$ cat src/rtl/uart_tx_serializer_if.sv
// Parallel-side request bus and serial-side status of the UART transmit stage.
// Build option UART_TX_TWO_STOP_EN adds the stop_bits request field.
interface uart_tx_serializer_if #(
   parameter int dataWidth = 8
);
   logic [dataWidth-1:0] p_data;
   logic                 data_valid;
   logic                 par_en;
   logic                 par_type;
   logic [5:0]           prescale;
`ifdef UART_TX_TWO_STOP_EN
   logic                 stop_bits;
`endif
   logic                 tx_out;
   logic                 busy;

`ifdef UART_TX_TWO_STOP_EN
   modport master (output p_data, data_valid, par_en, par_type, prescale, stop_bits,
                   input  tx_out, busy);
   modport slave  (input  p_data, data_valid, par_en, par_type, prescale, stop_bits,
                   output tx_out, busy);
`else
   modport master (output p_data, data_valid, par_en, par_type, prescale,
                   input  tx_out, busy);
   modport slave  (input  p_data, data_valid, par_en, par_type, prescale,
                   output tx_out, busy);
`endif
endinterface

$ cat src/rtl/uart_tx_serializer.sv
// UART transmitter: start bit, dataWidth payload bits LSB first, optional parity, stop bit(s).
// Build option UART_TX_TWO_STOP_EN: bus.stop_bits=1 latched on accept gives two stop bits.
//
// state  | meaning
// IDLE   | line high, busy low, waiting for data_valid
// START  | start bit, line low
// DATA   | payload bit bit_idx, LSB first
// PARITY | parity bit computed from the latched payload
// STOP   | stop bit(s), line high
module uart_tx_serializer #(
   parameter int dataWidth = 8
) (
   input  logic                clk,
   input  logic                rst,
   uart_tx_serializer_if.slave bus
);
   localparam int BW = (dataWidth > 2) ? $clog2(dataWidth) : 1;

   typedef enum logic [2:0] {IDLE, START, DATA, PARITY, STOP} state_t;

   state_t               state, state_nxt;
   logic [5:0]           tick, tick_nxt;
   logic [5:0]           ps_lat, ps_lat_nxt;
   logic [BW-1:0]        bit_idx, bit_idx_nxt;
   logic [dataWidth-1:0] shreg, shreg_nxt;
   logic                 par_en_lat, par_en_lat_nxt;
   logic                 par_bit, par_bit_nxt;
   logic                 tx_q, tx_nxt;
   logic                 busy_q, busy_nxt;
   logic                 last_tick;
`ifdef UART_TX_TWO_STOP_EN
   logic                 two_stop, two_stop_nxt;
`endif

   always_ff @(posedge clk or negedge rst) begin
      if (!rst) begin
         state      <= IDLE;
         tick       <= '0;
         ps_lat     <= '0;
         bit_idx    <= '0;
         shreg      <= '0;
         par_en_lat <= 1'b0;
         par_bit    <= 1'b0;
         tx_q       <= 1'b1;
         busy_q     <= 1'b0;
`ifdef UART_TX_TWO_STOP_EN
         two_stop   <= 1'b0;
`endif
      end else begin
         state      <= state_nxt;
         tick       <= tick_nxt;
         ps_lat     <= ps_lat_nxt;
         bit_idx    <= bit_idx_nxt;
         shreg      <= shreg_nxt;
         par_en_lat <= par_en_lat_nxt;
         par_bit    <= par_bit_nxt;
         tx_q       <= tx_nxt;
         busy_q     <= busy_nxt;
`ifdef UART_TX_TWO_STOP_EN
         two_stop   <= two_stop_nxt;
`endif
      end
   end

   always_comb begin
      state_nxt      = state;
      tick_nxt       = tick;
      ps_lat_nxt     = ps_lat;
      bit_idx_nxt    = bit_idx;
      shreg_nxt      = shreg;
      par_en_lat_nxt = par_en_lat;
      par_bit_nxt    = par_bit;
`ifdef UART_TX_TWO_STOP_EN
      two_stop_nxt   = two_stop;
`endif
      last_tick      = (tick == ps_lat - 6'd1);

      if (state == IDLE) begin
         if (bus.data_valid) begin
            state_nxt      = START;
            tick_nxt       = '0;
            bit_idx_nxt    = '0;
            shreg_nxt      = bus.p_data;
            ps_lat_nxt     = (bus.prescale < 6'd4) ? 6'd4 : bus.prescale;
            par_en_lat_nxt = bus.par_en;
            par_bit_nxt    = bus.par_type ^ (^bus.p_data);
`ifdef UART_TX_TWO_STOP_EN
            two_stop_nxt   = bus.stop_bits;
`endif
         end
      end else if (!last_tick) begin
         tick_nxt = tick + 6'd1;
      end else begin
         tick_nxt = '0;
         case (state)
            START: begin
               state_nxt   = DATA;
               bit_idx_nxt = '0;
            end
            DATA: begin
               if (bit_idx == BW'(dataWidth - 1)) begin
                  state_nxt   = par_en_lat ? PARITY : STOP;
                  bit_idx_nxt = '0;
               end else begin
                  bit_idx_nxt = bit_idx + 1'b1;
                  shreg_nxt   = shreg >> 1;
               end
            end
            PARITY: state_nxt = STOP;
            STOP: begin
`ifdef UART_TX_TWO_STOP_EN
               // bit_idx doubles as the stop-bit counter once the payload is out
               if (two_stop && bit_idx == '0) bit_idx_nxt = 1'b1;
               else                           state_nxt   = IDLE;
`else
               state_nxt = IDLE;
`endif
            end
            default: state_nxt = IDLE;
         endcase
      end

      // outputs are registered, so they are derived from the state being entered
      tx_nxt   = 1'b1;
      busy_nxt = 1'b1;
      case (state_nxt)
         IDLE:    busy_nxt = 1'b0;
         START:   tx_nxt   = 1'b0;
         DATA:    tx_nxt   = shreg_nxt[0];
         PARITY:  tx_nxt   = par_bit_nxt;
         default: tx_nxt   = 1'b1;
      endcase
   end

   assign bus.tx_out = tx_q;
   assign bus.busy   = busy_q;
endmodule

$ cat src/flat_wrapper.sv
// flat-port wrapper written by rule: the top's interface ports become plain ports
module uart_tx_serializer_flat 
#(
   parameter int dataWidth = 8
)
  (clk, rst, bus_p_data, bus_data_valid, bus_par_en, bus_par_type, bus_prescale, bus_tx_out, bus_busy);
  uart_tx_serializer_if #(.dataWidth(dataWidth)) bus_i ();
  input  logic clk;
  input  logic rst;
  input wire logic [$bits(bus_i.p_data)-1:0] bus_p_data;
  input wire logic [$bits(bus_i.data_valid)-1:0] bus_data_valid;
  input wire logic [$bits(bus_i.par_en)-1:0] bus_par_en;
  input wire logic [$bits(bus_i.par_type)-1:0] bus_par_type;
  input wire logic [$bits(bus_i.prescale)-1:0] bus_prescale;
  output wire logic [$bits(bus_i.tx_out)-1:0] bus_tx_out;
  output wire logic [$bits(bus_i.busy)-1:0] bus_busy;
  assign bus_i.p_data = bus_p_data;
  assign bus_i.data_valid = bus_data_valid;
  assign bus_i.par_en = bus_par_en;
  assign bus_i.par_type = bus_par_type;
  assign bus_i.prescale = bus_prescale;
  assign bus_tx_out = bus_i.tx_out;
  assign bus_busy = bus_i.busy;
  uart_tx_serializer #(.dataWidth(dataWidth)) u_core (.clk(clk), .rst(rst), .bus(bus_i));
endmodule
$ cat config.mk
export PLATFORM = ihp-sg13g2
export DESIGN_NAME = uart_tx_serializer_flat
export DESIGN_NICKNAME = d
export VERILOG_FILES = /design/src/rtl/uart_tx_serializer_if.sv /design/src/rtl/uart_tx_serializer.sv /design/src/flat_wrapper.sv
export SDC_FILE = /design/constraint.sdc
export NUM_CORES = 1
export LEC_CHECK = 0
export ABC_AREA = 0
export BUFFER_PORTS_ARGS = -buffer_cell sg13g2_buf_4
export CELL_PAD_IN_SITES_DETAIL_PLACEMENT = 1
export CELL_PAD_IN_SITES_GLOBAL_PLACEMENT = 2
export CORE_UTILIZATION = 39
export CTS_CLUSTER_SIZE = 5
export DETAILED_ROUTE_END_ITERATION = 8
export PLACE_DENSITY_LB_ADDON = 0.1
export SETUP_SLACK_MARGIN = 0.15
export SKIP_CTS_REPAIR_TIMING = 1
export SLEW_MARGIN = 0
export SYNTH_ARGS = -nofsm -noshare
export SYNTH_HDL_FRONTEND = slang
export SYNTH_SLANG_ARGS = --single-unit
export TNS_END_PERCENT = 5
$ cat constraint.sdc
create_clock -name clk -period 1.9 [get_ports clk]
set_input_delay 0 -clock clk [delete_from_list [all_inputs] [get_ports clk]]
set_output_delay 0 -clock clk [all_outputs]
set_load 0.01 [all_outputs]
$ cat ihp-sg13g2_excerpts/config.mk
# Excerpt of ihp-sg13g2/config.mk
# A value set with ?= is a default, which the design's own settings replace.
export DONT_USE_CELLS += \
sg13g2_lgcp_1 \
sg13g2_sighold \
sg13g2_slgcp_1 \
sg13g2_dfrbp_2
export IO_PLACER_V ?= Metal2
export IO_PLACER_H ?= Metal3
export MIN_ROUTING_LAYER    ?= Metal2
export MAX_ROUTING_LAYER    ?= Metal5
$ cat ihp-sg13g2_excerpts/tech.lef
# Excerpt of ihp-sg13g2/lef/sg13g2_tech.lef
LAYER Metal1
  TYPE ROUTING ;
  DIRECTION HORIZONTAL ;
  PITCH 0.42 ;
  WIDTH 0.16 ;
END Metal1
LAYER Metal2
  TYPE ROUTING ;
  DIRECTION VERTICAL ;
  PITCH 0.48 ;
  WIDTH 0.20 ;
END Metal2
LAYER Metal3
  TYPE ROUTING ;
  DIRECTION HORIZONTAL ;
  PITCH 0.42 ;
  WIDTH 0.20 ;
END Metal3
LAYER Metal4
  TYPE ROUTING ;
  DIRECTION VERTICAL ;
  PITCH 0.48 ;
  WIDTH 0.20 ;
END Metal4
LAYER Metal5
  TYPE ROUTING ;
  DIRECTION HORIZONTAL ;
  PITCH 0.42 ;
  WIDTH 0.20 ;
END Metal5
# Excerpt of ihp-sg13g2/lef/sg13g2_stdcell.lef
SITE CoreSite
  CLASS CORE ;
  SIZE 0.48 BY 3.78 ;
END CoreSite
$ cat ihp-sg13g2_excerpts/setRC.tcl
# Excerpt of ihp-sg13g2/setRC.tcl
# kohm/um and pF/um, for estimates until the routed wires are extracted.
set_layer_rc -layer Metal2 -resistance 2.53519E-03 -capacitance 1.69121E-04
set_layer_rc -layer Metal3 -resistance 1.54329E-03 -capacitance 1.82832E-04
set_layer_rc -layer Metal4 -resistance 6.31424E-04 -capacitance 1.66454E-04
set_layer_rc -layer Metal5 -resistance 6.84051E-04 -capacitance 8.57431E-05
set_wire_rc -signal -resistance 2.07259E-03 -capacitance 1.73072E-04
set_wire_rc -clock -resistance 2.48603E-03 -capacitance 1.44812E-04
$ cat ihp-sg13g2_excerpts/cells.lib
/* Parts of the Liberty data used for synthesis and timing (excerpt, values as in the source).
   Cells: for some kinds of gate, the type with the most instances after synthesis. Some cells of
   the worst setup path after layout are included. Delay tables are given for some arcs of that
   path, cut to the rows and columns near its slews and loads. Of an arc's conditions, only those
   that set its delay on the path are kept. The other tables are samples, cut to their first index
   points. Other cells, attributes and tables are omitted. */
/* ihp-sg13g2/lib/sg13g2_stdcell_typ_1p20V_25C.lib */
library (sg13g2_stdcell_typ_1p20V_25C) {
  delay_model : table_lookup;
  capacitive_load_unit (1,pf);
  leakage_power_unit : "1pW";
  time_unit : "1ns";
  voltage_unit : "1V";
  nom_temperature : 25;
  nom_voltage : 1.2;
  operating_conditions (sg13g2_stdcell_typ_1p20V_25C) {
    process : 1;
    temperature : 25;
    voltage : 1.2;
  }
  power_lut_template (POWER_7x7ds1) {
    variable_1 : input_transition_time;
    variable_2 : total_output_net_capacitance;
  }
  lu_table_template (TIMING_DELAY_7x7ds1) {
    variable_1 : input_net_transition;
    variable_2 : total_output_net_capacitance;
  }
  power_lut_template (passive_POWER_7x1ds1) {
    variable_1 : input_transition_time;
  }
  cell (sg13g2_a21o_1) {
    area : 12.7008;
    pin (X) {
      direction : "output";
      function : "((A1*A2)+B1)";
      timing () {
        related_pin : "A2";
        timing_sense : positive_unate;
        timing_type : combinational;
        when : "!B1";
        cell_fall (TIMING_DELAY_7x7ds1) {
          index_1 ("0.0186, 0.0966, 0.174");
          index_2 ("0.001, 0.0234");
          values ( \
            "0.100553, 0.165033", \
            "0.131804, 0.196942", \
            "0.153553, 0.220067" \
          );
        }
      }
    }
    pin (A1) {
      direction : "input";
      capacitance : 0.00271758;
    }
    pin (A2) {
      direction : "input";
      capacitance : 0.00280734;
    }
    pin (B1) {
      direction : "input";
      capacitance : 0.00263163;
    }
  }
  cell (sg13g2_a22oi_1) {
    area : 10.8486;
    pin (Y) {
      direction : "output";
      function : "!((A1*A2)+(B1*B2))";
      timing () {
        related_pin : "B2";
        timing_sense : negative_unate;
        timing_type : combinational;
        when : "(A1 * !A2)";
        cell_rise (TIMING_DELAY_7x7ds1) {
          index_1 ("0.0186, 0.0966, 0.174");
          index_2 ("0.001, 0.0234");
          values ( \
            "0.0488768, 0.181292", \
            "0.0767183, 0.216653", \
            "0.0944001, 0.250369" \
          );
        }
      }
    }
    pin (A1) {
      direction : "input";
      capacitance : 0.00310361;
    }
    pin (A2) {
      direction : "input";
      capacitance : 0.00309569;
    }
    pin (B1) {
      direction : "input";
      capacitance : 0.00303787;
    }
    pin (B2) {
      direction : "input";
      capacitance : 0.00301539;
    }
  }
  cell (sg13g2_buf_1) {
    area : 7.2576;
    pin (X) {
      direction : "output";
      function : "A";
      timing () {
        related_pin : "A";
        timing_sense : positive_unate;
        timing_type : combinational;
        cell_fall (TIMING_DELAY_7x7ds1) {
          index_1 ("0.0186, 0.0966, 0.174, 0.3294");
          index_2 ("0.001, 0.0234, 0.039");
          values ( \
            "0.0526983, 0.107891, 0.142774", \
            "0.0854813, 0.142136, 0.177085", \
            "0.105421, 0.163464, 0.198522", \
            "0.132725, 0.194589, 0.229552" \
          );
        }
      }
    }
    pin (A) {
      direction : "input";
      capacitance : 0.00226339;
    }
  }
  cell (sg13g2_dfrbpq_1) {
    area : 48.9888;
    cell_leakage_power : 510.516;
    pin (Q) {
      direction : "output";
      function : "IQ";
      timing () {
        related_pin : "CLK";
        timing_sense : non_unate;
        timing_type : rising_edge;
        cell_rise (TIMING_DELAY_7x7ds1) {
          index_1 ("0.0186, 0.0966");
          index_2 ("0.0234, 0.039");
          values ( \
            "0.221556, 0.264872", \
            "0.259702, 0.303134" \
          );
        }
      }
    }
    pin (CLK) {
      direction : "input";
      capacitance : 0.00276968;
      internal_power () {
        rise_power (passive_POWER_7x1ds1) {
          index_1 ("0.0186, 0.0966, 0.174");
          values ( \
            "0.0110468, 0.0106605, 0.0106869" \
          );
        }
      }
    }
    pin (D) {
      direction : "input";
      capacitance : 0.00141962;
    }
    pin (RESET_B) {
      direction : "input";
      capacitance : 0.00508666;
    }
    ff (IQ,IQN) {
      clear : "RESET_B'";
      clocked_on : "CLK";
      next_state : "D";
    }
  }
  cell (sg13g2_inv_1) {
    area : 5.4432;
    cell_leakage_power : 63.0032;
    pin (Y) {
      direction : "output";
      function : "!(A)";
    }
    pin (A) {
      direction : "input";
      capacitance : 0.00286745;
    }
  }
  cell (sg13g2_nand2_1) {
    area : 7.2576;
    cell_leakage_power : 81.2456;
    pin (Y) {
      direction : "output";
      function : "!(A*B)";
    }
    pin (A) {
      direction : "input";
      capacitance : 0.00288593;
    }
    pin (B) {
      direction : "input";
      capacitance : 0.00297812;
    }
  }
  cell (sg13g2_nand3_1) {
    area : 9.072;
    pin (Y) {
      direction : "output";
      function : "!(A*B*C)";
      timing () {
        related_pin : "B";
        timing_sense : negative_unate;
        timing_type : combinational;
        cell_fall (TIMING_DELAY_7x7ds1) {
          index_1 ("0.174, 0.3294");
          index_2 ("0.001, 0.0234");
          values ( \
            "0.0964369, 0.254611", \
            "0.119542, 0.308527" \
          );
        }
      }
    }
    pin (A) {
      direction : "input";
      capacitance : 0.00287977;
    }
    pin (B) {
      direction : "input";
      capacitance : 0.00300949;
    }
    pin (C) {
      direction : "input";
      capacitance : 0.00297917;
    }
  }
  cell (sg13g2_nor2_1) {
    area : 7.2576;
    cell_leakage_power : 82.9235;
    pin (Y) {
      direction : "output";
      function : "!(A+B)";
    }
    pin (A) {
      direction : "input";
      capacitance : 0.00304068;
    }
    pin (B) {
      direction : "input";
      capacitance : 0.00291906;
    }
  }
  cell (sg13g2_nor2b_1) {
    area : 9.072;
    pin (Y) {
      direction : "output";
      function : "!(A+!B_N)";
      timing () {
        related_pin : "B_N";
        timing_sense : positive_unate;
        timing_type : combinational;
        cell_rise (TIMING_DELAY_7x7ds1) {
          index_1 ("0.0186, 0.0966, 0.174");
          index_2 ("0.001, 0.0234");
          values ( \
            "0.0718906, 0.203199", \
            "0.105429, 0.236985", \
            "0.126989, 0.258726" \
          );
        }
      }
    }
    pin (A) {
      direction : "input";
      capacitance : 0.00292348;
    }
    pin (B_N) {
      direction : "input";
      capacitance : 0.00226593;
    }
  }
  cell (sg13g2_o21ai_1) {
    area : 9.072;
    cell_leakage_power : 126.64;
    pin (Y) {
      direction : "output";
      function : "!((A1+A2)*B1)";
      timing () {
        related_pin : "A2";
        timing_sense : negative_unate;
        timing_type : combinational;
        cell_rise (TIMING_DELAY_7x7ds1) {
          index_1 ("0.0966, 0.174, 0.3294");
          index_2 ("0.001, 0.0234, 0.039");
          values ( \
            "0.0878974, 0.251992, 0.359716", \
            "0.108542, 0.286795, 0.394957", \
            "0.138326, 0.351492, 0.466028" \
          );
        }
      }
      internal_power () {
        related_pin : "B1";
        rise_power (POWER_7x7ds1) {
          index_1 ("0.0186, 0.0966, 0.174");
          index_2 ("0.001, 0.0234");
          values ( \
            "0.00172614, 0.00224959", \
            "0.00156982, 0.00200902", \
            "0.00172095, 0.00186158" \
          );
        }
      }
    }
    pin (A1) {
      direction : "input";
      capacitance : 0.00337155;
    }
    pin (A2) {
      direction : "input";
      capacitance : 0.0033406;
    }
    pin (B1) {
      direction : "input";
      capacitance : 0.00320963;
    }
  }
}
# --- Yosys cells after proc, flatten, opt, wreduce, memory -nomap -nowiden ---
# Index checks and enable logic that the tools add are counted.
word_totals:
  elab_cells: 58
  input_bits: 19
  reg_bits: 30
op_classes:
  add_sub_neg: 3
  mux: 24
  bitwise: 1
  n_eq_ne: 10
  magnitude_cmp: 1
  n_reduce_logical: 9
op_table:
  columns: ["operator", "count"]
  rows:
  - ["two-way mux 8 bit", 5]
  - ["two-way mux 3 bit", 9]
  - ["two-way mux 6 bit", 4]
  - ["== test 3 x 2 -> 1 bit, second input constant", 4]
  - ["case mux 3 bit (3 select lines)", 1]
  - ["parity 8 bit", 1]
  - ["adder 6 x 1 -> 6 bit, second input constant", 1]
  - ["== test 3 x 1 -> 1 bit, second input constant", 2]
  - ["== test 6 bit", 1]
  - ["logical NOT 3 bit", 2]
  - ["less-than comparator 6 x 3 -> 1 bit, second input constant", 1]
  - ["case mux 3 bit (2 select lines)", 1]
  - ["subtractor 6 x 1 -> 6 bit, second input constant", 1]
  - ["AND reduction 4 bit", 1]
  - ["nonzero test 2 bit", 2]
  - ["adder 3 x 1 -> 3 bit, second input constant", 1]
  - ["== test 3 bit, second input constant", 1]
  - ["two-way mux 1 bit", 3]
  - ["case mux 1 bit (3 select lines)", 1]
  - ["AND reduction 3 bit", 1]
  - ["nonzero test 3 bit", 1]
  - ["inequality test 2 x 1 -> 1 bit, second input constant", 1]
  - ["inequality test 2 bit, second input constant", 1]
  - ["AND reduction 2 bit", 1]
  - ["bitwise XOR 1 bit", 1]

# --- Longest topological paths before layout ---
depth:
  word_depth: 7
  mapped_depth: 9
  mapped_depth_nobuf: 7

# --- Worst setup path after synthesis ---
# No wires, ideal clock.
synth_path:
  path_type: "register -> register"
  start: "register u_core.ps_lat[3]"
  end: "register u_core.tx_q, in the netlist u_core.bus.tx_out"
  setup_slack_ns: 0.546
  t_arrival_ns: 1.232
  path_buffers: 1
  period_less_slack_ns: 1.354
  path_stages_with_launch: 9
  setup_ns: 0.122
  cell_sequence: "dfrbpq_1 > xor2_1 > mux2_1 > a21o_2 > nand3_1 > buf_4 > mux2_2 > or3_1 > a21oi_2"
synth_between:
  elab_chain_len: 6
  word_cells_on_any_way: 10
  classes_between: "1 x add/sub; 4 x eq/ne; 5 x mux"
synth_rtl:
  columns: ["element", "line", "text"]
  rows:
  - ["start: declaration", "uart_tx_serializer.sv:23", "logic [5:0] ps_lat, ps_lat_nxt;"]
  - ["start signal: assignment", "uart_tx_serializer.sv:52", "ps_lat <= ps_lat_nxt;"]
  - ["subtractor 6 x 1 -> 6 bit (*)", "uart_tx_serializer.sv:76", "last_tick = (tick == ps_lat - 6'd1);"]
  - ["== test 6 bit (*)", "uart_tx_serializer.sv:76", null]
  - ["two-way mux 3 bit (*)", "uart_tx_serializer.sv:91", "end else if (!last_tick) begin"]
  - ["two-way mux 3 bit (*)", "uart_tx_serializer.sv:78", "if (state == IDLE) begin"]
  - ["via u_core.state_nxt[0]", "uart_tx_serializer.sv:21", "state_t state, state_nxt;"]
  - ["== test 3 x 2 -> 1 bit or == test 3 x 1 -> 1 bit (tied branches)", "uart_tx_serializer.sv:126", "case (state_nxt)"]
  - ["case mux 1 bit (3 select lines) (*)", "uart_tx_serializer.sv:126", null]
  - ["end signal: assignment", "uart_tx_serializer.sv:57", "tx_q <= tx_nxt;"]
  - ["end: declaration", "uart_tx_serializer.sv:28", "logic tx_q, tx_nxt;"]
# Mark *: on every way through the listed nets, which the timed path passes. The rest lies on a longest branch. The select of a mux whose other input is x is not followed.
# A chain may end at the register's enable or synchronous reset.

# --- Worst setup path in the final report ---
layout_path:
  start: "register u_core.tick[1]"
  end: "register u_core.bit_idx[0]"
layout_between:
  elab_chain_len: 3
layout_rtl:
  columns: ["element", "line", "text"]
  rows:
  - ["start: declaration", "uart_tx_serializer.sv:22", "logic [5:0] tick, tick_nxt;"]
  - ["start signal: assignment", "uart_tx_serializer.sv:51", "tick <= tick_nxt;"]
  - ["== test 6 bit", "uart_tx_serializer.sv:76", null]
  - ["nonzero test 2 bit (no source line)", null, null]
  - ["AND reduction 3 bit (no source line)", null, null]
  - ["end signal: assignment", "uart_tx_serializer.sv:53", "bit_idx <= bit_idx_nxt;"]
  - ["end: declaration", "uart_tx_serializer.sv:24", "logic [BW-1:0] bit_idx, bit_idx_nxt;"]
# Every way passes these cells.

# --- Cells and area after synthesis, for the excerpt's cell types ---
synth_cells_by_type:
  columns: ["cell_type", "count", "total_area_um2"]
  rows:
  - ["dfrbpq_1", 30, 1469.7]
  - ["inv_1", 23, 125.2]
  - ["o21ai_1", 19, 172.4]
  - ["nor2_1", 14, 101.6]
  - ["nand2_1", 13, 94.3]
  - ["a22oi_1", 11, 119.3]
  - ["a21o_1", 5, 63.5]
  - ["nand3_1", 5, 45.4]
  - ["nor2b_1", 4, 36.3]
  - ["buf_1", 2, 14.5]
  - ["other types (19)", 66, 876.4]
  - ["total", 192, 3118.5]

# --- Worst setup path after layout, arc by arc ---
# Loads are pin plus wire capacitance. Wire resistance can move a delay away from a plain table lookup.
layout_path_start:
  path_type: "register -> register"
  launch_clk_at_ns: 0.2250
layout_path_arcs:
  columns: ["cell_type", "pins", "edges", "wire_delay_in_ns", "in_slew_ns", "load_pF", "arc_delay_ns", "t_out_ns"]
  rows:
  - ["dfrbpq_1", "CLK -> Q", "rise -> rise", 0.0000, 0.0404, 0.0312, 0.2538, 0.4788]
  - ["nor2b_1", "B_N -> Y", "rise -> rise", 0.0005, 0.1322, 0.0108, 0.1728, 0.6520]
  - ["o21ai_1", "A1 -> Y", "rise -> fall", 0.0001, 0.1157, 0.0045, 0.0941, 0.7462]
  - ["a22oi_1", "B2 -> Y", "fall -> rise", 0.0000, 0.0584, 0.0195, 0.1757, 0.9220]
  - ["nand3_1", "B -> Y", "rise -> fall", 0.0003, 0.1953, 0.0133, 0.1884, 1.1107]
  - ["buf_1", "A -> X", "fall -> fall", 0.0001, 0.1458, 0.0351, 0.1817, 1.2924]
  - ["o21ai_1", "A2 -> Y", "fall -> rise", 0.0004, 0.1150, 0.0037, 0.1128, 1.4056]
  - ["nand4_1", "B -> Y", "rise -> fall", 0.0000, 0.0852, 0.0034, 0.1128, 1.5184]
  - ["a21o_1", "A2 -> X", "fall -> fall", 0.0000, 0.0840, 0.0021, 0.1299, 1.6484]
layout_capture:
  t_arrival_ns: 1.6484
  required_time_ns: 2.0135
  setup_slack_ns: 0.3652

==> impl_metrics.yaml <==
drt:
  ant_nets: 0
  via_per_inst: 6.21
  dr.pass1.iters: 4
  wl_metal4_um: 133
  drc: 0
  wl_per_cell_um: 25.1
  drt_iter0_markers: 58
  metal3WireLength_um: 2560
  vias: 1472
  drt_wl_total_um: 5960
  drt-metal2-wl_um: 3260
floorplanning:
  die_h_um: 124
  core_sq_mm: 0.00772
  start_util_pct: 40.4
  die-area_sq_mm: 0.0155
  taps: 0
  io_pins: 21
  num_rows: 23
  die_w_um: 124
timing:
  tightest_slew_ns: 0.306
  slew_headroom_pct: 87.8
  skew_ns: 0.00629
  drv_fanout: 0
  fmax_mhz: 652
  post-route-period-util_pct: 80.8
  hold_violations: 0
  holdWs_ns: 0.00889
  rsz0062_at_grt: "no"
  setup_viol: 0
  finalSetupTns_ns: 0
  slew_violations: 0
  fin_crit_ns: 1.53
layout:
  insertedDiodeCount: 0
  area_growth_pct: 19.4
  final_common_cell: "dfrbpq_1"
  layout.nets: 256
  finalInstanceArea_sq_mm: 0.00372
  final_cell_mix: "30 x dfrbpq_1, 29 x buf_4, 25 x inv_1"
  final_layout_size_suffix_gt1_share_pct: 16.0
synth:
  seq_area_frac_synth_pct: 47.1
  postSynthAreaPerCell_sq_um: 16.2
  yosysWarnings: 1
  synth_area_sq_mm: 0.00312
  synthCells: 192
  synth_nets: 211
  ys_seq_elements: 30
  synth_cell_types: 29
clock_network:
  clock_latency_ns: 0.23
  root_buffer: "buf_4"
  cts_max_path_buffers: 2
  cts_sinks: 30
  path_clk_slew_ns: 0.04
  tritoncts: "done"
  cts_max_level: 3
  cts_made_buffers: 9
global_route:
  gr-total-overflow: 0
  grt_pass1_wl_um: 9890
  grt_max_degree: 9
  grt_antenna_before_repair: 0
  grt_usage_pct: 5.77
  grt_pass1_vias: 1584
power_and_ir_drop:
  ir_drop_v: 0.00380
  p_seq_share_pct: 67.0
  clkPwrFrac_pct: 27.5
  p_sw_uw: 187
  share_comb_of_total_power_pct: 5.5
  intPower_uw: 1040
  switching_share_pct: 15.2
  power.leakage_uw: 0.250
  power_density_mw_per_mm2: 330
  finalPower_uw: 1230
worst_setup_path:
  crit_path_max_incr_delay_ns: 0.25
  criticalPathCategory: "reg -> reg"
  cp_common_cell: "o21ai_1"
  cp_max_fo: 8
  worst_path_max_delay_cell: "dfrbpq_1"
  arrival_ns: 1.65
  worstPathCellList: "nor2b_1 -> o21ai_1 -> a22oi_1 -> nand3_1 -> buf_1 -> o21ai_1 -> nand4_1 -> a21o_1"
  critPathCaptureType: "register"
  worstPathRequired_ns: 2.01
  setup.worst_path.start_class: "register"
run:
  cap_violations: 0
place:
  port_buffers: 20
  place_hpwl_um: 4500
  place_area_sq_mm: 0.00339
  gp_congestion: 0.483
outcome:
  status: "completed"
worst_hold_path:
  hp-class: "in -> reg"
stage by stage:
step                setup WS (ns)  std cells  utilization, %
floorplan                   0.546        192               -
global placement            0.460        214            43.9
detailed placement          0.397        214            43.9
CTS                         0.358        225            45.7
global route                0.210        237            48.2
finish                      0.365        237            48.2
cells by family after synthesis:
family	share of synthesized area [%]
and+or+nand+nor	19.0
AOI/OAI and AO/OA	14.7
muxes	4.95
buffers and inverters	6.81
DFF	47.1
xor gates and xnor gates	7.45
cell usage after synthesis:
library cell  number  area [sq um]
dfrbpq_1          30          1470
inv_1             23           125
o21ai_1           19           172
nor2_1            14           102
nand2_1           13          94.3
a22oi_1           11           119
xnor2_1           11           160
nand4_1            6          65.3
a21o_1             5          63.5
a21oi_1            5          45.4
buf_4              5          72.6
mux2_2             5          99.8
nand3_1            5          45.4
xor2_1             5          72.6
nor2b_1            4          36.3
nor3_1             4          36.3
nor4_1             4          43.5
or3_1              4          50.8
mux2_1             3          54.4
nand3b_1           3          38.1
a21oi_2            2          29.0
buf_1              2          14.5
nand2b_1           2          18.1
or2_1              2          18.1
a21o_2             1          14.5
a221oi_1           1          14.5
and2_1             1          9.07
and3_1             1          12.7
nor4_2             1          21.8
area by class of cell:
class	instances	area, sq um
Sequential cell	30	1470
Fill cell	524	4000
Clock inverter	2	10.9
Inverter	23	125
Clock buffer	9	131
Timing Repair Buffer	41	552
Multi-Input combinational cell	132	1440
final timing paths:
kind / endpoint / slack, ns / from / cells past startpoint
max in group asynchronous: u_core.ps_lat[5] / 1.06 / rst / 4
worst min register to register: u_core.shreg[5] / 0.31 / u_core.shreg[5] / 2
worst min-delay path: u_core.shreg[2] / 0.009 / bus_p_data[2] / 3
min in group asynchronous: u_core.bus.tx_out / 0.34 / rst / 2
worst max register to register: u_core.bit_idx[0] / 0.37 / u_core.tick[1] / 8
worst max-delay path: u_core.bit_idx[0] / 0.37 / u_core.tick[1] / 8
metal layers:
layer   global-route usage [%]  vias to the layer above  part of all wire (%)
Metal2                    15.2                      679                    55
Metal5                       0                        -                     0
Metal3                    8.71                       20                    43
Metal1                       -                      773                     -
Metal4                       0                        0                   2.2
critical path, delay by kind of cell, from the launching register on:
family	cells	cell delay (ns)
AOI/OAI and AO/OA	4	0.51
buffers and inverters	1	0.18
DFF	1	0.25
and+or+nand+nor	3	0.47
registers in the layout, summed over array words and instances, names as in the netlist:
name,flops
u_core.bus.tx_out,1
u_core.ps_lat,6
u_core.bit_idx,3
u_core.bus.busy,1
u_core.par_en_lat,1
u_core.par_bit,1
u_core.state,3
u_core.shreg,8
u_core.tick,6
power groups by stage:
stage | Combinational (uW) | Sequential, uW | Clock [uW]
floorplan | 15.8 | 833 | 0
global placement | 50.6 | 833 | 0
detailed placement | 52.1 | 833 | 0
CTS | 52.3 | 824 | 355
global route | 72.6 | 823 | 385
finish | 67.5 | 824 | 337
(Power assumes the default switching activity.)
